File: src/rtl/load_store_unit_if.sv
// CPU request/response and bus-master signal bundle for load_store_unit.
// slave modport = the LSU; master modport = the CPU plus bus_master side.
interface load_store_unit_if #(
    parameter int TAG_W = 5
);
    logic             req_valid_i;
    logic             req_ready_o;
    logic             req_we_i;
    logic [1:0]       req_size_i;
    logic             req_signed_i;
    logic [31:0]      req_addr_i;
    logic [31:0]      req_wdata_i;
    logic [TAG_W-1:0] req_tag_i;

    logic             rsp_valid_o;
    logic [31:0]      rsp_data_o;
    logic [TAG_W-1:0] rsp_tag_o;
    logic             rsp_err_o;
    logic [1:0]       rsp_cause_o;

    logic             bus_en_o;
    logic             bus_we_o;
    logic [31:0]      bus_addr_o;
    logic [31:0]      bus_data_o;
    logic [3:0]       bus_mask_o;
    logic [31:0]      bus_data_i;
    logic             bus_valid_i;
    logic             bus_stall_i;
    logic             bus_err_i;

    modport slave (
        input  req_valid_i, req_we_i, req_size_i, req_signed_i, req_addr_i, req_wdata_i, req_tag_i,
        output req_ready_o,
        output rsp_valid_o, rsp_data_o, rsp_tag_o, rsp_err_o, rsp_cause_o,
        output bus_en_o, bus_we_o, bus_addr_o, bus_data_o, bus_mask_o,
        input  bus_data_i, bus_valid_i, bus_stall_i, bus_err_i
    );

    modport master (
        output req_valid_i, req_we_i, req_size_i, req_signed_i, req_addr_i, req_wdata_i, req_tag_i,
        input  req_ready_o,
        input  rsp_valid_o, rsp_data_o, rsp_tag_o, rsp_err_o, rsp_cause_o,
        input  bus_en_o, bus_we_o, bus_addr_o, bus_data_o, bus_mask_o,
        output bus_data_i, bus_valid_i, bus_stall_i, bus_err_i
    );
endinterface

File: src/rtl/load_store_unit.sv
// Load/store unit: one request in flight, word-aligned byte-masked bus access, 3-cycle best case, bus stall holds REQ.
// Misaligned requests answered next cycle without bus traffic; optional RESP timeout under LSU_TIMEOUT_EN.
module load_store_unit #(
    parameter int TAG_W          = 5,
    parameter int TIMEOUT_CYCLES = 16
) (
    input  logic                  clk,
    input  logic                  rst,
    load_store_unit_if.slave      lsu
);

    typedef enum logic [1:0] {
        IDLE = 2'd0,
        REQ  = 2'd1,
        RESP = 2'd2
    } state_t;

    state_t state, state_nxt;

    logic             lat_we;
    logic [1:0]       lat_size;
    logic             lat_sgn;
    logic [1:0]       lat_off;
    logic [TAG_W-1:0] lat_tag;

    logic             bus_we;
    logic [31:0]      bus_addr;
    logic [31:0]      bus_data;
    logic [3:0]       bus_mask;

    logic             rsp_valid;
    logic [31:0]      rsp_data;
    logic [TAG_W-1:0] rsp_tag;
    logic             rsp_err;
    logic [1:0]       rsp_cause;

    logic             accept;
    logic             misaligned;
    logic             resp_hit;
    logic             timeout_hit;
    logic [31:0]      lane;
    logic [31:0]      load_data;
    logic [3:0]       req_mask;
    logic [31:0]      req_data;

    assign accept   = lsu.req_valid_i && (state == IDLE);
    assign resp_hit = (state == RESP) && (lsu.bus_valid_i || lsu.bus_err_i);

    always_comb begin
        misaligned = 1'b1;
        req_mask   = 4'b0000;
        req_data   = lsu.req_wdata_i;
        case (lsu.req_size_i)
            2'b00: begin
                misaligned = 1'b0;
                req_mask   = 4'b0001 << lsu.req_addr_i[1:0];
                req_data   = {4{lsu.req_wdata_i[7:0]}};
            end
            2'b01: begin
                misaligned = lsu.req_addr_i[0];
                req_mask   = 4'b0011 << lsu.req_addr_i[1:0];
                req_data   = {2{lsu.req_wdata_i[15:0]}};
            end
            2'b10: begin
                misaligned = |lsu.req_addr_i[1:0];
                req_mask   = 4'b1111;
            end
            default: misaligned = 1'b1;
        endcase
    end

    always_comb begin
        lane      = lsu.bus_data_i >> {lat_off, 3'b000};
        load_data = lsu.bus_data_i;
        case (lat_size)
            2'b00:   load_data = {{24{lat_sgn & lane[7]}}, lane[7:0]};
            2'b01:   load_data = {{16{lat_sgn & lane[15]}}, lane[15:0]};
            default: load_data = lsu.bus_data_i;
        endcase
    end

`ifdef LSU_TIMEOUT_EN
    logic [7:0] tmo_cnt;

    // Counter value N means N+1 RESP cycles have elapsed by the end of this one.
    assign timeout_hit = (state == RESP) && !(lsu.bus_valid_i || lsu.bus_err_i)
                         && (tmo_cnt == 8'(TIMEOUT_CYCLES - 1));

    always_ff @(posedge clk) begin
        if (!rst) begin
            tmo_cnt <= 8'd0;
        end else if (state == REQ) begin
            tmo_cnt <= 8'd0;
        end else if (state == RESP) begin
            tmo_cnt <= tmo_cnt + 8'd1;
        end
    end
`else
    assign timeout_hit = 1'b0;
`endif

    always_ff @(posedge clk) begin
        if (!rst) begin
            state <= IDLE;
        end else begin
            state <= state_nxt;
        end
    end

    always_comb begin
        state_nxt = state;
        case (state)
            IDLE:    if (accept && !misaligned) state_nxt = REQ;
            REQ:     if (!lsu.bus_stall_i) state_nxt = RESP;
            RESP:    if (resp_hit || timeout_hit) state_nxt = IDLE;
            default: state_nxt = IDLE;
        endcase
    end

    always_ff @(posedge clk) begin
        if (!rst) begin
            lat_we    <= 1'b0;
            lat_size  <= 2'b00;
            lat_sgn   <= 1'b0;
            lat_off   <= 2'b00;
            lat_tag   <= '0;
            bus_we    <= 1'b0;
            bus_addr  <= 32'd0;
            bus_data  <= 32'd0;
            bus_mask  <= 4'd0;
            rsp_valid <= 1'b0;
            rsp_data  <= 32'd0;
            rsp_tag   <= '0;
            rsp_err   <= 1'b0;
            rsp_cause <= 2'b00;
        end else begin
            rsp_valid <= 1'b0;
            if (accept) begin
                if (misaligned) begin
                    rsp_valid <= 1'b1;
                    rsp_data  <= 32'd0;
                    rsp_tag   <= lsu.req_tag_i;
                    rsp_err   <= 1'b1;
                    rsp_cause <= 2'b01;
                end else begin
                    lat_we   <= lsu.req_we_i;
                    lat_size <= lsu.req_size_i;
                    lat_sgn  <= lsu.req_signed_i;
                    lat_off  <= lsu.req_addr_i[1:0];
                    lat_tag  <= lsu.req_tag_i;
                    bus_we   <= lsu.req_we_i;
                    bus_addr <= {lsu.req_addr_i[31:2], 2'b00};
                    bus_data <= req_data;
                    bus_mask <= req_mask;
                end
            end
            // Bus error wins over a simultaneous valid.
            if (resp_hit) begin
                rsp_valid <= 1'b1;
                rsp_tag   <= lat_tag;
                if (lsu.bus_err_i) begin
                    rsp_data  <= 32'd0;
                    rsp_err   <= 1'b1;
                    rsp_cause <= 2'b10;
                end else begin
                    rsp_data  <= lat_we ? 32'd0 : load_data;
                    rsp_err   <= 1'b0;
                    rsp_cause <= 2'b00;
                end
            end else if (timeout_hit) begin
                rsp_valid <= 1'b1;
                rsp_tag   <= lat_tag;
                rsp_data  <= 32'd0;
                rsp_err   <= 1'b1;
                rsp_cause <= 2'b11;
            end
        end
    end

    assign lsu.req_ready_o = (state == IDLE);
    assign lsu.bus_en_o    = (state == REQ);
    assign lsu.bus_we_o    = bus_we;
    assign lsu.bus_addr_o  = bus_addr;
    assign lsu.bus_data_o  = bus_data;
    assign lsu.bus_mask_o  = bus_mask;
    assign lsu.rsp_valid_o = rsp_valid;
    assign lsu.rsp_data_o  = rsp_data;
    assign lsu.rsp_tag_o   = rsp_tag;
    assign lsu.rsp_err_o   = rsp_err;
    assign lsu.rsp_cause_o = rsp_cause;

endmodule
File: src/flat_wrapper.sv
// flat-port wrapper written by rule: the top's interface ports become plain ports
module load_store_unit_flat 
#(
    parameter int TAG_W          = 5,
    parameter int TIMEOUT_CYCLES = 16
)
  (clk, rst, lsu_req_valid_i, lsu_req_we_i, lsu_req_size_i, lsu_req_signed_i, lsu_req_addr_i, lsu_req_wdata_i, lsu_req_tag_i, lsu_req_ready_o, lsu_rsp_valid_o, lsu_rsp_data_o, lsu_rsp_tag_o, lsu_rsp_err_o, lsu_rsp_cause_o, lsu_bus_en_o, lsu_bus_we_o, lsu_bus_addr_o, lsu_bus_data_o, lsu_bus_mask_o, lsu_bus_data_i, lsu_bus_valid_i, lsu_bus_stall_i, lsu_bus_err_i);
  load_store_unit_if #(.TAG_W(TAG_W)) lsu_i ();
  input  logic clk;
  input  logic rst;
  input wire logic [$bits(lsu_i.req_valid_i)-1:0] lsu_req_valid_i;
  input wire logic [$bits(lsu_i.req_we_i)-1:0] lsu_req_we_i;
  input wire logic [$bits(lsu_i.req_size_i)-1:0] lsu_req_size_i;
  input wire logic [$bits(lsu_i.req_signed_i)-1:0] lsu_req_signed_i;
  input wire logic [$bits(lsu_i.req_addr_i)-1:0] lsu_req_addr_i;
  input wire logic [$bits(lsu_i.req_wdata_i)-1:0] lsu_req_wdata_i;
  input wire logic [$bits(lsu_i.req_tag_i)-1:0] lsu_req_tag_i;
  output wire logic [$bits(lsu_i.req_ready_o)-1:0] lsu_req_ready_o;
  output wire logic [$bits(lsu_i.rsp_valid_o)-1:0] lsu_rsp_valid_o;
  output wire logic [$bits(lsu_i.rsp_data_o)-1:0] lsu_rsp_data_o;
  output wire logic [$bits(lsu_i.rsp_tag_o)-1:0] lsu_rsp_tag_o;
  output wire logic [$bits(lsu_i.rsp_err_o)-1:0] lsu_rsp_err_o;
  output wire logic [$bits(lsu_i.rsp_cause_o)-1:0] lsu_rsp_cause_o;
  output wire logic [$bits(lsu_i.bus_en_o)-1:0] lsu_bus_en_o;
  output wire logic [$bits(lsu_i.bus_we_o)-1:0] lsu_bus_we_o;
  output wire logic [$bits(lsu_i.bus_addr_o)-1:0] lsu_bus_addr_o;
  output wire logic [$bits(lsu_i.bus_data_o)-1:0] lsu_bus_data_o;
  output wire logic [$bits(lsu_i.bus_mask_o)-1:0] lsu_bus_mask_o;
  input wire logic [$bits(lsu_i.bus_data_i)-1:0] lsu_bus_data_i;
  input wire logic [$bits(lsu_i.bus_valid_i)-1:0] lsu_bus_valid_i;
  input wire logic [$bits(lsu_i.bus_stall_i)-1:0] lsu_bus_stall_i;
  input wire logic [$bits(lsu_i.bus_err_i)-1:0] lsu_bus_err_i;
  assign lsu_i.req_valid_i = lsu_req_valid_i;
  assign lsu_i.req_we_i = lsu_req_we_i;
  assign lsu_i.req_size_i = lsu_req_size_i;
  assign lsu_i.req_signed_i = lsu_req_signed_i;
  assign lsu_i.req_addr_i = lsu_req_addr_i;
  assign lsu_i.req_wdata_i = lsu_req_wdata_i;
  assign lsu_i.req_tag_i = lsu_req_tag_i;
  assign lsu_req_ready_o = lsu_i.req_ready_o;
  assign lsu_rsp_valid_o = lsu_i.rsp_valid_o;
  assign lsu_rsp_data_o = lsu_i.rsp_data_o;
  assign lsu_rsp_tag_o = lsu_i.rsp_tag_o;
  assign lsu_rsp_err_o = lsu_i.rsp_err_o;
  assign lsu_rsp_cause_o = lsu_i.rsp_cause_o;
  assign lsu_bus_en_o = lsu_i.bus_en_o;
  assign lsu_bus_we_o = lsu_i.bus_we_o;
  assign lsu_bus_addr_o = lsu_i.bus_addr_o;
  assign lsu_bus_data_o = lsu_i.bus_data_o;
  assign lsu_bus_mask_o = lsu_i.bus_mask_o;
  assign lsu_i.bus_data_i = lsu_bus_data_i;
  assign lsu_i.bus_valid_i = lsu_bus_valid_i;
  assign lsu_i.bus_stall_i = lsu_bus_stall_i;
  assign lsu_i.bus_err_i = lsu_bus_err_i;
  load_store_unit #(.TAG_W(TAG_W), .TIMEOUT_CYCLES(TIMEOUT_CYCLES)) u_core (.clk(clk), .rst(rst), .lsu(lsu_i));
endmodule
File: config.mk
export PLATFORM = asap7
export DESIGN_NAME = load_store_unit_flat
export DESIGN_NICKNAME = d
export VERILOG_FILES = /design/src/rtl/load_store_unit_if.sv /design/src/rtl/load_store_unit.sv /design/src/flat_wrapper.sv
export SDC_FILE = /design/constraint.sdc
export NUM_CORES = 1
export LEC_CHECK = 0
export ABC_AREA = 1
export BUFFER_PORTS_ARGS = -buffer_cell BUFx2_ASAP7_75t_R
export CORE_ASPECT_RATIO = 0.9
export CORE_MARGIN = 1
export CORE_UTILIZATION = 49
export CORNER = TC
export CTS_BUF_LIST = BUFx2_ASAP7_75t_R BUFx4_ASAP7_75t_R BUFx8_ASAP7_75t_R
export DETAILED_ROUTE_END_ITERATION = 10
export PLACE_DENSITY = 0.86
export RECOVER_POWER = 25
export SLEW_MARGIN = 25
export SYNTH_ARGS = -nofsm -noshare
export SYNTH_HDL_FRONTEND = slang
export SYNTH_SLANG_ARGS = --single-unit
File: constraint.sdc
# times in ps, capacitances in fF
create_clock -name clk -period 262 [get_ports clk]
set_input_delay 13.1 -clock clk [delete_from_list [all_inputs] [get_ports clk]]
set_output_delay 13.1 -clock clk [all_outputs]
set_load 1 [all_outputs]
======== Word level (Yosys, flattened, before mapping) ========
Index checks and enable logic that the tools add are counted.
Widths: inputs -> output; s select.
storage, ports and cells
  bits in latches ......................... 0
  word-level logic and storage cells ...... 69
  input bits .............................. 111
  register bits after elaboration ......... 120
  ROM bits ................................ 0
  memories ................................ 0
  RAM bits ................................ 0
operators by class
  eq/ne operators ......................... 8
  shifts and indexed selects .............. 3
  bitwise gates (word level) .............. 3
  reductions and logical operators ........ 14
  $add $sub $neg .......................... 0
  $mul .................................... 0
  magnitude comparators ................... 0
  div/mod/pow operators ................... 0
  multiplexer cells ....................... 27
operators by type and width
  cell                 count
  $mux 32              5
  $pmux 32 s2          2
  $shr 32x5->16        1
  $mux 5               3
  $mux 2               7
  $pmux 4 s3           1
  $mux 1               7
  $eq 2x1->1 const B   3
  $logic_not 2->1      3
  $pmux 2 s3           1
  $eq 2x2->1 const B   2
  $ne 2x1->1 const B   2
  $reduce_and 2->1     2
  $reduce_bool 2->1    2
  $shl 1x2->4 const A  1
  $shl 2x2->4 const A  1
  $logic_and 1x1->1    3
  $pmux 1 s3           1
  $reduce_and 3->1     1
  $and 1x1->1          2
  $ne 2x2->1 const B   1
  $reduce_or 2->1      1
  $logic_not 1->1      1
  $logic_or 1x1->1     1
  $not 1->1            1

======== Depth between registers and ports, before layout ========
Gate-level depths: netlist of run 1.
  depth in word-level cells ............... 6
  gate-level depth with buffers ........... 9
  gate-level depth less buffers ........... 8

======== Worst setup path before layout of run 1 ========
OpenSTA, ideal clock, no wires.
  kind .................................... register -> register
  from .................................... register u_core.lat_off[1]
  to ...................................... register u_core.rsp_data[21] (netlist: u_core.lsu.rsp_data_o[21])
  data arrival time ....................... 244.8 ps
  slack ................................... -4.3 ps
  cell stages (with the launch flop) ...... 9
  period minus slack after synthesis ...... 266.3 ps
  path through ............................ DFFHQNx1 INVx2 NOR2x1 NOR2x1 OAI21x1 NAND2x2 BUFx12f OAI21x1 AOI21x1
between the ends
  cells in the longest elaborated chain, start to end .. 6
  elaborated cells on any way between the ends .. 7
ends and longest elaborated chain
  item                                   line                                          source
  start, declared                        load_store_unit.sv:23                         logic [1:0] lat_off;
  start signal, assigned                 load_store_unit.sv:149                        lat_off <= lsu.req_addr_i[1:0];
  $shr 32x5->16 (*)                      load_store_unit.sv:73                         lane = lsu.bus_data_i >> {lat_off, 3'b000};
  $and 1x1->1, on equally long branches  load_store_unit.sv:77, load_store_unit.sv:76
  $pmux 32 s2 (*)                        load_store_unit.sv:75                         case (lat_size)
  $mux 32 (*)                            load_store_unit.sv:166                        rsp_data <= lat_we ? 32'd0 : load_data;
  $mux 32 (*)                            load_store_unit.sv:161                        if (lsu.bus_err_i) begin
  $mux 32 (*)                            load_store_unit.sv:158                        if (resp_hit) begin
  end signal, assigned                   load_store_unit.sv:166
  end, declared                          load_store_unit.sv:32                         logic [31:0] rsp_data;
Mark *: on every way between the ends. The rest lies on a longest branch, timed or not.
A chain may end at the register's enable or synchronous reset.

======== Worst setup path after layout of run 1 ========
  from .................................... register u_core.state[1]
  to ...................................... register u_core.bus_mask[3] (netlist: u_core.lsu.bus_mask_o[3])
between the ends
  cells in the longest elaborated chain, start to end .. 3
ends and longest elaborated chain
  item                        line                    source
  start, declared             load_store_unit.sv:18   state_t state, state_nxt;
  start signal, assigned      load_store_unit.sv:106  state <= state_nxt;
  $logic_not 2->1             load_store_unit.sv:46   assign accept = lsu.req_valid_i && (state == IDLE);
  $logic_and 1x1->1           load_store_unit.sv:46
  $reduce_and 2->1 (no line)  n/a
  end signal, assigned        load_store_unit.sv:154  bus_mask <= req_mask;
  end, declared               load_store_unit.sv:29   logic [3:0] bus_mask;
Every way passes these cells.

==> results.md, run 1 <==
* Largest net degree at the start of global routing at 97
* Grt ovf at 0
* Combinational share of power at 25.8%
* Largest family of logic cells by synthesized area: compound AO/OA/AOI/OAI gates
* Vias at 9126
* Fraction of synthesized cell area in xor and xnor cells at 0%
* Max clock buf depth at 2
* Crit-path slowest cell: DFFHQNx1
* Number of max-cap violations at 0
* Starting Density at roughly half
* Crit share post-route at 105%
* CORE AREA at roughly 190 sq um
* CP required at 328 ps
* DRT Wirelength at 2980 microns
* Delay of the slowest cell on the worst path at 55 ps
* Commonest cells after routing, fill and taps aside: BUFx2 (455), INVx1 (132), AOI21x1 (123)
* # clock sinks at 120
* Hold slack at 2.17 ps
* Die Wd at 16.8 microns
* Register cell area after layout at 35.0 sq um
* Max Clk Rate at 3650 MHz
* Crit. End Element: register
* Post-synthesis cell type count at 25
* Final core occ at 72.2%
* Tightest Hold Check Type: in2reg
* Filler cells at 753
* Internal power at 1.02 mW
* CP Max Fanout at 18
* Clock Tree Root: BUFx4
* CTS tree: done
* Violated checks: negative setup slack
* Num CTS Buffers at 17
* M2 Routed Length at 919 microns
* Arrival time worst endpoint at 340 ps
* Via density per instance at 6.71
* IO buf count at 220
* Critical path cell sequence: BUFx3, AND3x4, NAND3x2, BUFx3, NOR2x1, AOI21x1, BUFx2
* DRC at 0
* Synth top area cells: DFFHQNx1 (36%), AOI21x1 (15%), OAI21x1 (13%)
* Clock skew at approximately 4.7 ps
* Synthesized flop and latch total at 120
* Max-slew headroom at 65.5%
* RSZ-0062 raised after global routing: yes
* Vias in the first global route at 8602
* Final nets at 1362
* Setup TNS at -48.5 ps
* Initial DRC count at 184
* Share of layout cells above drive strength 1 at 49.3%
* Cell mode on critical path: BUFx3
* Simple-gate share of the synthesized area at roughly 15%
* Antenna cells at 0
* Area grow syn2layout at 43.1%
* Fin. max-slew vios at 0
* Final setup vio count at 17
* Core Rows at 48
* Clock transition at path regs at 17 ps
* Status: finished with violations
* Most common cell after layout, fill and taps aside: BUFx2
* First-pass GRT wire length at 4280 microns
* Avg Inst Size Synth at 0.122 sq um
* Hold Fails Final Rpt at 0
* Min Clock Period, post-route at 274 ps
* M4 WL at 429 microns
* Post-DP HPWL at between 1500 and 2000 microns
* Cells after synthesis at 791
* PD cells at around 11000 nW/um^2
* ANT nets after route at 0
* Worst Tran Pin Value at 110 ps
* Die ar. at 257 sq um
* Switch share at 32.9%
* Largest area contributor in the netlist: DFFHQNx1
* Register-to-register setup slack at -12 ps
* Leakage at ~130 nW
* Worst Setup Path Type: reg2reg
* All-layer global routing usage at 13.1%
* Post-Syn Area at 96.4 sq um
* Yosys top cell area share at a little over a third
* IO Count at between 200 and 250
* Clock latency on the worst-skew pair at 78 ps
* Part of the power in registers at between 40% and 50%
* Psw at between 500 and 600 uW
* M3 WL at around 1500 microns
* Yosys warnings at 1
* DIE HEIGHT at 15.3 microns
* Compound-Gate Fraction of Synth Area at a little under two fifths
* Area of the multi-input gates at 50.6 sq um
* Crit path launch type: register
* Sequential-to-total area share from yosys stat at 36.3%
* H-tree depth at 4
* Worst IR Drop VDD at ~4700 uV
* Crit path max-delay family: buffers and inverters
* WP buf/inv at 3
* Fraction of the mapped netlist area in adder cells at 0%
* Routability cong. at ~0.57
* WL per Instance at around 2.2 microns
* Pre-Repair DR Iteration Count at 3
* Clock share of power at 33.8%
* Setup slack after layout at -12.3 ps
==> registers in the layout (all words and copies together), names as in the netlist <==
signal,cells
u_core.lat_tag,5
u_core.lsu.rsp_cause_o,2
u_core.lsu.rsp_err_o,1
u_core.lsu.bus_we_o,1
u_core.lsu.bus_mask_o,4
u_core.lsu.rsp_valid_o,1
u_core.state,2
u_core.lsu.rsp_data_o,32
u_core.lsu.rsp_tag_o,5
u_core.lat_off,2
u_core.lat_sgn,1
u_core.lsu.bus_data_o,32
u_core.lsu.bus_addr_o,30
u_core.lat_size,2
==> cell families (layout without fill, tap and decap cells) <==
| group | after synthesis | after routing |
|---|---|---|
| other | 1 | 2 |
| AO/OA/AOI/OAI | 315 | 315 |
| AND/OR/NAND/NOR | 162 | 162 |
| buffers and inverters | 193 | 665 |
| flip-flops | 120 | 120 |
==> timing repair <==
item | in CTS | in global routing
endpoints found under the hold margin | 115 | 21
gates resized for setup | 1 | 21
setup buffers | 0 | 4
endpoints found under the setup margin | 2 | 80
gates cloned | 0 | 3
pin swaps | 0 | 5
hold buffers | 223 | 21
==> per-stage QoR <==
stage	std cells	total power [mW]	setup slack, ps	area (sq um)
after floorplan	792	0.843	-1.75	96.4
after global placement	1077	0.931	4.72	113
after detailed placement	1077	0.934	-1.77	113
after CTS	1332	1.49	0.0202	135
after global routing	1360	1.55	-16.1	138
final	1360	1.52	-12.3	138
==> power groups by stage <==
| stage | clock [mW] | combinational [mW] | sequential [mW] |
|---|---|---|---|
| floorplan | 0 | 0.215 | 0.628 |
| global placement | 0 | 0.299 | 0.632 |
| detailed placement | 0 | 0.302 | 0.632 |
| CTS | 0.510 | 0.363 | 0.614 |
| global route | 0.530 | 0.407 | 0.617 |
| finish | 0.514 | 0.392 | 0.616 |
==> synth_stat cells <==
cell type	number
INVx1	134
AOI21x1	123
DFFHQNx1	120
OAI21x1	107
NAND2x1	55
AND2x2	53
AO21x1	48
BUFx2	31
NOR2x1	28
OA21x2	25
BUFx3	16
AND3x1	14
AOI211x1	10
BUFx6f	5
OR3x1	5
BUFx5	3
INVx2	3
NAND2x2	2
NAND3x1	2
NOR2x2	2
AO22x1	1
BUFx12f	1
NAND3x2	1
OA211x2	1
TIELOx1	1
==> worst register-to-register path: stages, from the launching register on <==
cell and delay (ps):
DFFHQNx1 55, BUFx3 24, AND3x4 26, NAND3x2 37, BUFx3 53, NOR2x1 31
AOI21x1 18, BUFx2 21
==> area by class of cell <==
| cell class | instances | area share, % |
|---|---|---|
| clock inverters | 15 | 1.52 |
| repair buffers | 496 | 27.8 |
| inverters | 137 | 4.41 |
| well taps | 96 | 2.03 |
| clock buffers | 17 | 2.10 |
| flip-flops and latches | 120 | 25.4 |
| tie cells | 2 | 0.0634 |
| multi-input cells | 477 | 36.7 |
==> final timing paths <==
| path | cells past startpoint | start | endpoint |
|---|---|---|---|
| worst min-delay path | 5 | lsu_bus_data_i[17] | u_core.lsu.rsp_data_o[17] |
| worst max-delay path | 7 | u_core.state[1] | u_core.lsu.bus_mask_o[3] |
| worst max register to register | 7 | u_core.state[1] | u_core.lsu.bus_mask_o[3] |
| worst min register to register | 1 | u_core.lsu.bus_data_o[4] | u_core.lsu.bus_data_o[4] |
==> routing by layer <==
layer  global-route usage [%]  vias to the layer above
M7                          0                        -
M6                          0                        0
M3                       27.0                      771
M4                       6.69                      149
M2                       26.4                     4748
M5                       3.57                        2
M1                          -                     3456
Note: power is estimated with default switching activity, not from simulation.
==> run 2: changes to the inputs <==
--- a/config.mk
+++ b/config.mk
@@ -5,11 +5,11 @@
 export SDC_FILE = /design/constraint.sdc
 export NUM_CORES = 1
 export LEC_CHECK = 0
-export ABC_AREA = 1
+export ABC_AREA = 0
 export BUFFER_PORTS_ARGS = -buffer_cell BUFx2_ASAP7_75t_R
 export CORE_ASPECT_RATIO = 0.9
 export CORE_MARGIN = 1
-export CORE_UTILIZATION = 49
+export CORE_UTILIZATION = 48
 export CORNER = TC
 export CTS_BUF_LIST = BUFx2_ASAP7_75t_R BUFx4_ASAP7_75t_R BUFx8_ASAP7_75t_R
 export DETAILED_ROUTE_END_ITERATION = 10
==> run 2 against run 1 <==
Compared with the run above: the flow now finishes without violations; global-route usage is 0.28 points higher; fmax is 5.2% higher; first-iteration DRC count is 6.0% higher; via count is 4.0% lower; critical path depth stayed put; non-clock buffer count is 16 lower; cell count is 8.2% lower; critical path type unchanged; critical endpoint is now u_core.lsu.rsp_data_o[14].
==> results.md, run 2 <==
* Status: finished clean
* Max Clk Rate at 3840 MHz (+5.2%)
* RSZ-0062 raised after global routing: yes
* Clock transition at path regs at 16 ps (about the same)
* Share of layout cells above drive strength 1 at 59.2% (+9.9 points)
* Area grow syn2layout at 44.8%
* Hold Fails Final Rpt at 0 (unchanged)
* Hold wc startpoint: rst
* Max clock buf depth at 2 (unchanged)
* Pre-Repair DR Iteration Count at 4 (+1)
* Initial DRC count at 195 (+6.0%)
* # clock sinks at 120 (unchanged)
* Avg Inst Size Synth at 0.121 sq um (-0.34%)
* Leakage at 119 nW (-5.6%)
* Largest net degree at the start of global routing at 63 (-35%)
* Core Rows at 46 (-4.2%)
* Worst hold stages at 4 (-1)
* CTS tree: done
* Arrival time worst endpoint at 323 ps (-17 ps)
* Number of max-cap violations at 0 (unchanged)
* Setup slack after layout at 1.33 ps (+13.7 ps)
* Most common cell after layout, fill and taps aside: BUFx2
* Crit share post-route at 99.5% (-5.2 points)
* Die Wd at 16.1 microns (-4.2%)
* Worst Tran Pin Value at 90.3 ps (-20.0 ps)
* M4 WL at 343 microns (-20%)
* Post-Syn Area at 85.6 sq um (-11%)
* Compound-Gate Fraction of Synth Area at 35.4% (-1.5 points)
* Register-to-register setup slack at 1 ps (+14 ps)
* Worst Hold End: u_core.lsu.rsp_data_o[23]
* Yosys top cell area share at 40.9% (+4.6 points)
* M2 Routed Length at 838 microns (-8.8%)
* DRT Wirelength at 2660 microns (-11%)
* Largest area contributor in the netlist: DFFHQNx1
* Most frequent cells after synthesis: INVx1 (141), DFFHQNx1 (120), OA211x2 (101), AO21x1 (93), BUFx2 (47)
* Clock latency on the worst-skew pair at 79 ps (about the same)
* Vias in the first global route at 8202 (-4.7%)
* Worst IR Drop VDD at 4070 uV (-14%)
* Crit. End Element: register
* CP Max Fanout at 28 (+10)
* Worst Setup Path Type: reg2reg
* Final nets at 1256 (-7.8%)
* Setup WS pre-CTS at 0.963 ps (+2.73 ps)
* Starting Density at 49.1% (-1.4 points)
* R2R Path End: u_core.lsu.rsp_data_o[14]
* Via density per instance at 7.02 (+4.6%)
* Max-slew headroom at 71.8% (+6.3 points)
* Synth top area cells: DFFHQNx1 (41%), OA211x2 (14%), AO21x1 (9.5%)
* Non-Filler Instances at 1249 (-8.2%)
* PD cells at 11700 nW/um^2 (+6.2%)
* Fraction of the mapped netlist area in adder cells at 0% (unchanged)
* Simple-gate share of the synthesized area at 10.9% (-4.4 points)
* Antenna cells at 0 (unchanged)
* Most frequent cell after synthesis: INVx1
* CP required at 324 ps (-4 ps)
* H-tree depth at 4 (unchanged)
* Post-DP HPWL at 1650 microns (-0.25%)
* Final setup vio count at 0 (-17)
* DIE HEIGHT at 14.7 microns (-4.2%)
* Grt ovf at 0 (unchanged)
* Largest family of logic cells by synthesized area: compound AO/OA/AOI/OAI gates
* IO Count at 223 (unchanged)
* Filler cells at 775 (+2.9%)
* CORE AREA at 174 sq um (-8.7%)
* Fraction of synthesized cell area in xor and xnor cells at 0% (unchanged)
* Fin. max-slew vios at 0 (unchanged)
* Clock skew at 5.60 ps (+0.922 ps)
* Final core occ at 71.1% (-1.1 points)
* Commonest cells after routing, fill and taps aside: BUFx2 (440), INVx1 (140), DFFHQNx1 (120)
* Cells after synthesis at 705 (-11%)
* Final Power at 1.45 mW (-4.6%)
* Vias at 8765 (-4.0%)
* ANT nets after route at 0 (unchanged)
* Routability cong. at 0.593 (+3.3%)
* WL per Instance at 2.13 microns (-2.7%)
* Sequential-to-total area share from yosys stat at 40.9% (+4.6 points)
* All-layer global routing usage at 13.4% (+0.28 points)
* Post-synthesis async set-or-reset flop share at 0% (unchanged)
* Die ar. at 236 sq um (-8.2%)
* First-pass GRT wire length at 4040 microns (-5.6%)
* Top_reg_cell synth: DFFHQNx1
* IO buf count at 220 (unchanged)
* Crit path launch type: register
* Num CTS Buffers at 17 (unchanged)
* Tightest Hold Check Type: in2reg
* Depth of the worst register-to-register path at 7 (unchanged)
* Post-synthesis cell type count at 28 (+12%)
* Synthesized flop and latch total at 120 (unchanged)
* Yosys warnings at 1 (unchanged)
* DRC at 0 (unchanged)
* Max Used Layer: M5
* Reg2Reg Launch Point: u_core.lat_off[0]
* Placed Cells at 993 (-7.8%)
* M3 WL at 1300 microns (-13%)
* Clock Tree Root: BUFx4
* Min Clock Period, post-route at 261 ps (-13.7 ps)
==> run 2: cell count changes after synthesis, moves of 9 or more <==
cell and delta:
AO21x1 +45, BUFx2 +16, AND2x2 -17, NOR2x1 -26
AND3x1 -9, OA211x2 +100, OR3x1 +16, NAND2x1 -25
AOI21x1 -120, AO32x1 +24, OAI21x1 -100
==> run 2: how the worst max path moves through the flow <==
stage | startpoint | endpoint | slack (ps) | cells after the start
after floorplan | u_core.lat_off[0] | u_core.lsu.rsp_data_o[21] | -2 | 6
after global routing | u_core.lat_off[0] | u_core.lsu.rsp_data_o[17] | -3 | 8
final | u_core.lat_off[0] | u_core.lsu.rsp_data_o[14] | 1 | 7
after global placement | u_core.lat_off[0] | u_core.lsu.rsp_data_o[10] | 3 | 6
after CTS | u_core.lat_off[0] | u_core.lsu.rsp_data_o[12] | 3 | 6
after detailed placement | u_core.lat_off[0] | u_core.lsu.rsp_data_o[8] | 1 | 6
==> run 2: per-stage QoR <==
step | hold WS, ps | TNS (ps) | instance area (sq um)
4_1_cts | 0.0576 | 0 | 122
2_1_floorplan | 25.9 | -24.6 | 85.7
3_5_place_dp | 46.8 | 0 | 103
6_report | 3.46 | 0 | 124
3_3_place_gp | 46.2 | 0 | 103
5_1_grt | -0.281 | -28.1 | 124
==> run 2: area by class of cell <==
class | count | area [sq um] | share of cell area, %
inverters | 141 | 6.18 | 4.99
flip-flops and latches | 120 | 35.0 | 28.2
well taps | 92 | 2.68 | 2.16
repair buffers | 480 | 36.3 | 29.3
clock buffers | 19 | 3.15 | 2.54
multi-input cells | 383 | 39.6 | 32.0
tie cells | 2 | 0.0875 | 0.0706
clock inverters | 12 | 0.948 | 0.765
==> run 2: worst max-delay path: stages, from the launching register on <==
cell and delay [ps]:
DFFHQNx1 54, BUFx6f 25, BUFx10 29, NAND2x1 12, OA211x2 35, OR3x1 28
OA211x2 36, OAI22x1 14
==> run 2: routing by layer <==
metal  up-vias  track usage [%]
M5           0             5.93
M6           0                0
M1        3310                -
M4         181             4.54
M7           -                0
M2        4469             27.5
M3         805             27.2
==> run 2: cell families (layout without fill, tap and decap cells) <==
group	after synthesis	after routing
AOI/OAI and AO/OA	279	279
buffers and inverters	201	652
DFF	120	120
and+or+nand+nor	104	104
other	1	2
==> run 2: power by group <==
group	total (mW)	switching, mW	leakage (nW)	internal, mW
registers	0.603	0.0121	26.7	0.591
clock network	0.475	0.228	5.29	0.247
logic	0.375	0.168	86.9	0.207
==> run 2: timing repair <==
action / 4_1_cts / 5_1_grt
resized for setup: 0 / 3
hold buffers: 206 / 13
hold endpoints to repair: 106 / 13
setup buffers: 0 / 6
setup endpoints to repair: 0 / 62
==> run 3: changes to the inputs <==
--- a/config.mk
+++ b/config.mk
@@ -7,15 +7,16 @@
 export LEC_CHECK = 0
 export ABC_AREA = 0
 export BUFFER_PORTS_ARGS = -buffer_cell BUFx2_ASAP7_75t_R
+export CELL_PAD_IN_SITES_DETAIL_PLACEMENT = 1
+export CELL_PAD_IN_SITES_GLOBAL_PLACEMENT = 2
 export CORE_ASPECT_RATIO = 0.9
 export CORE_MARGIN = 1
-export CORE_UTILIZATION = 48
+export CORE_UTILIZATION = 29
 export CORNER = TC
 export CTS_BUF_LIST = BUFx2_ASAP7_75t_R BUFx4_ASAP7_75t_R BUFx8_ASAP7_75t_R
 export DETAILED_ROUTE_END_ITERATION = 10
-export PLACE_DENSITY = 0.86
+export PLACE_DENSITY = 0.85
 export RECOVER_POWER = 25
-export SLEW_MARGIN = 25
 export SYNTH_ARGS = -nofsm -noshare
 export SYNTH_HDL_FRONTEND = slang
 export SYNTH_SLANG_ARGS = --single-unit
==> run 3 against run 2 <==
Compared with the run above: setup slack improved by 3.9 ps; via count decreased by 1.7%; clock power increased by 5.3%; fmax increased by 1.5%; worst hold slack improved by 2.0 ps; largest cell class unchanged.
==> results.md, run 3 (synthesis results as in run 2) <==
* # clock sinks at 120 (unchanged)
* Routability cong. at 0.552 (-6.9%)
* Worst Tran Pin Value at 113 ps (+23.1 ps)
* Crit. End Element: register
* Placed cell area at 104 sq um (+1.2%)
* M3 WL at 1370 microns (+5.5%)
* Number of max-cap violations at 0 (unchanged)
* CORE AREA at 292 sq um (+68%)
* Via density per instance at 6.70 (-4.6%)
* Crit-path slowest cell: DFFHQNx1
* Setup TNS at 0 ps (unchanged)
* Most common cell after layout, fill and taps aside: BUFx2
* CP Max Fanout at 16 (-43%)
* Vias in the first global route at 8336 (+1.6%)
* Final Power at 1.48 mW (+1.8%)
* Max clock buf depth at 2 (unchanged)
* Share of layout cells above drive strength 1 at 59.6% (+0.44 points)
* Grt ovf at 0 (unchanged)
* Final setup vio count at 0 (unchanged)
* Clock Tree Root: BUFx4
* M2 Routed Length at 1130 microns (+35%)
* Clock skew at 4.13 ps (-1.46 ps)
* Largest net degree at the start of global routing at 63 (unchanged)
* PD cells at 11800 nW/um^2 (+0.36%)
* Crit share post-route at 98.0% (-1.5 points)
* Register cell area after layout at 35.0 sq um (unchanged)
* DRC at 0 (unchanged)
* DRT Wirelength at 2890 microns (+8.5%)
* Worst Setup Path Type: reg2reg
* CTS tree: done
* Commonest cells after routing, fill and taps aside: BUFx2 (450), INVx1 (140), DFFHQNx1 (120)
* Vias at 8617 (-1.7%)
* Clock latency on the worst-skew pair at 79 ps (about the same)
* Antenna cells at 0 (unchanged)
* RSZ-0062 raised after global routing: yes
* M4 WL at 271 microns (-21%)
* Hold Fails Final Rpt at 0 (unchanged)
* Final nets at 1265 (+0.72%)
* Max-slew headroom at 64.6% (-7.2 points)
* Die Wd at 20.1 microns (+25%)
* Initial DRC count at 187 (-4.1%)
* Placed Cells at 1023 (+3.0%)
* CP required at 327 ps (+3 ps)
* Critical path cell sequence: BUFx3, BUFx3, AOI21x1, OR4x1, AOI21x1, BUFx6f, OA21x2
* Non-Filler Instances at 1287 (+3.0%)
* H-tree depth at 4 (unchanged)
* Area of the multi-input gates at 39.6 sq um (about the same)
* Filler cells at 2040 (+160%)
* IO Count at 223 (unchanged)
* Finished Cell Area at 126 sq um (+1.4%)
* Fin. max-slew vios at 0 (unchanged)
* Max Clk Rate at 3890 MHz (+1.5%)
* Worst IR Drop VDD at 3490 uV (-14%)
* IO buf count at 220 (unchanged)
* Post-DP HPWL at 1840 microns (+12%)
* Num CTS Buffers at 17 (unchanged)
* Delay of the slowest cell on the worst path at 70 ps (+16 ps)
* Status: finished clean
* Min Clock Period, post-route at 257 ps (-3.93 ps)
* Clock transition at path regs at 17 ps (about the same)
* Final core occ at 43.0% (-28 points)
* Starting Density at 29.3% (-20 points)
* Core Rows at 60 (+30%)
* DIE HEIGHT at 18.3 microns (+25%)
* Tightest Hold Check Type: in2reg
* ANT nets after route at 0 (unchanged)
* Crit path launch type: register
* All-layer global routing usage at 9.27% (-4.1 points)
* Register-to-register setup slack at 5 ps (+4 ps)
* Pre-Repair DR Iteration Count at 4 (unchanged)
* WL per Instance at 2.24 microns (+5.3%)
* Leakage at 120 nW (+1.0%)
* First-pass GRT wire length at 4360 microns (+8.0%)
* Arrival time worst endpoint at 322 ps (about the same)
* Area grow syn2layout at 46.8%
* Die ar. at 368 sq um (+56%)
==> run 3: cell count changes in the layout (fill, tap and decap cells not counted), moves of 3 or more <==
cell / delta
BUFx6f: +4
INVx4: +3
BUFx2: +10
INVx5: -3
BUFx3: -4
==> run 3: worst paths after layout <==
| check | start | to | cells past startpoint |
|---|---|---|---|
| setup reg to reg | u_core.lat_off[1] | u_core.lsu.rsp_data_o[18] | 7 |
| hold / removal | rst | u_core.lsu.rsp_tag_o[3] | 3 |
| setup / recovery | u_core.lat_off[1] | u_core.lsu.rsp_data_o[18] | 7 |
| hold reg to reg | u_core.lsu.rsp_data_o[15] | u_core.lsu.rsp_data_o[15] | 1 |
==> run 3: per-stage QoR <==
step | hold WS (ps) | worst slack [ps]
2_1_floorplan | 25.9 | -2.40
3_5_place_dp | 45.1 | 0.640
4_1_cts | -3.24 | 2.51
3_3_place_gp | 45.8 | 5.81
6_report | 5.47 | 5.26
5_1_grt | 0.101 | -2.48
==> run 3: worst max-delay path: cells and delay by family, from the launching register on <==
family / cells / cell delay (ps)
AO/OA/AOI/OAI: 3 / 53
buffers and inverters: 3 / 72
flip-flops: 1 / 70
AND/OR/NAND/NOR: 1 / 43
==> run 3: what timing repair did <==
item | in CTS | in global routing
hold endpoints to repair | 107 | 17
setup endpoints to repair | 0 | 36
resized for setup | 0 | 1
hold buffers | 212 | 17
setup buffers | 0 | 3
==> run 3: power breakdown <==
group | internal, mW | switching (mW)
Clock | 0.259 | 0.241
Combinational | 0.209 | 0.167
Sequential | 0.590 | 0.0120
==> run 3: area by class of cell <==
class / count / share of cell area [%]
multi-input combinational: 383 / 31.5
inverter: 141 / 4.92
clock buffer: 20 / 2.64
tap: 120 / 2.78
clock inverter: 12 / 0.731
tie: 2 / 0.0696
timing repair buffer: 489 / 29.5
sequential: 120 / 27.8
==> run 3: per-layer routing <==
layer | up-vias | track usage, % | part of all wire (%)
M5 | 0 | 2.87 | 3.9
M6 | 0 | 0 | 0
M2 | 4668 | 20.4 | 39
M7 | - | 0 | 0
M3 | 482 | 18.2 | 48
M1 | 3329 | - | -
M4 | 138 | 3.88 | 9.4
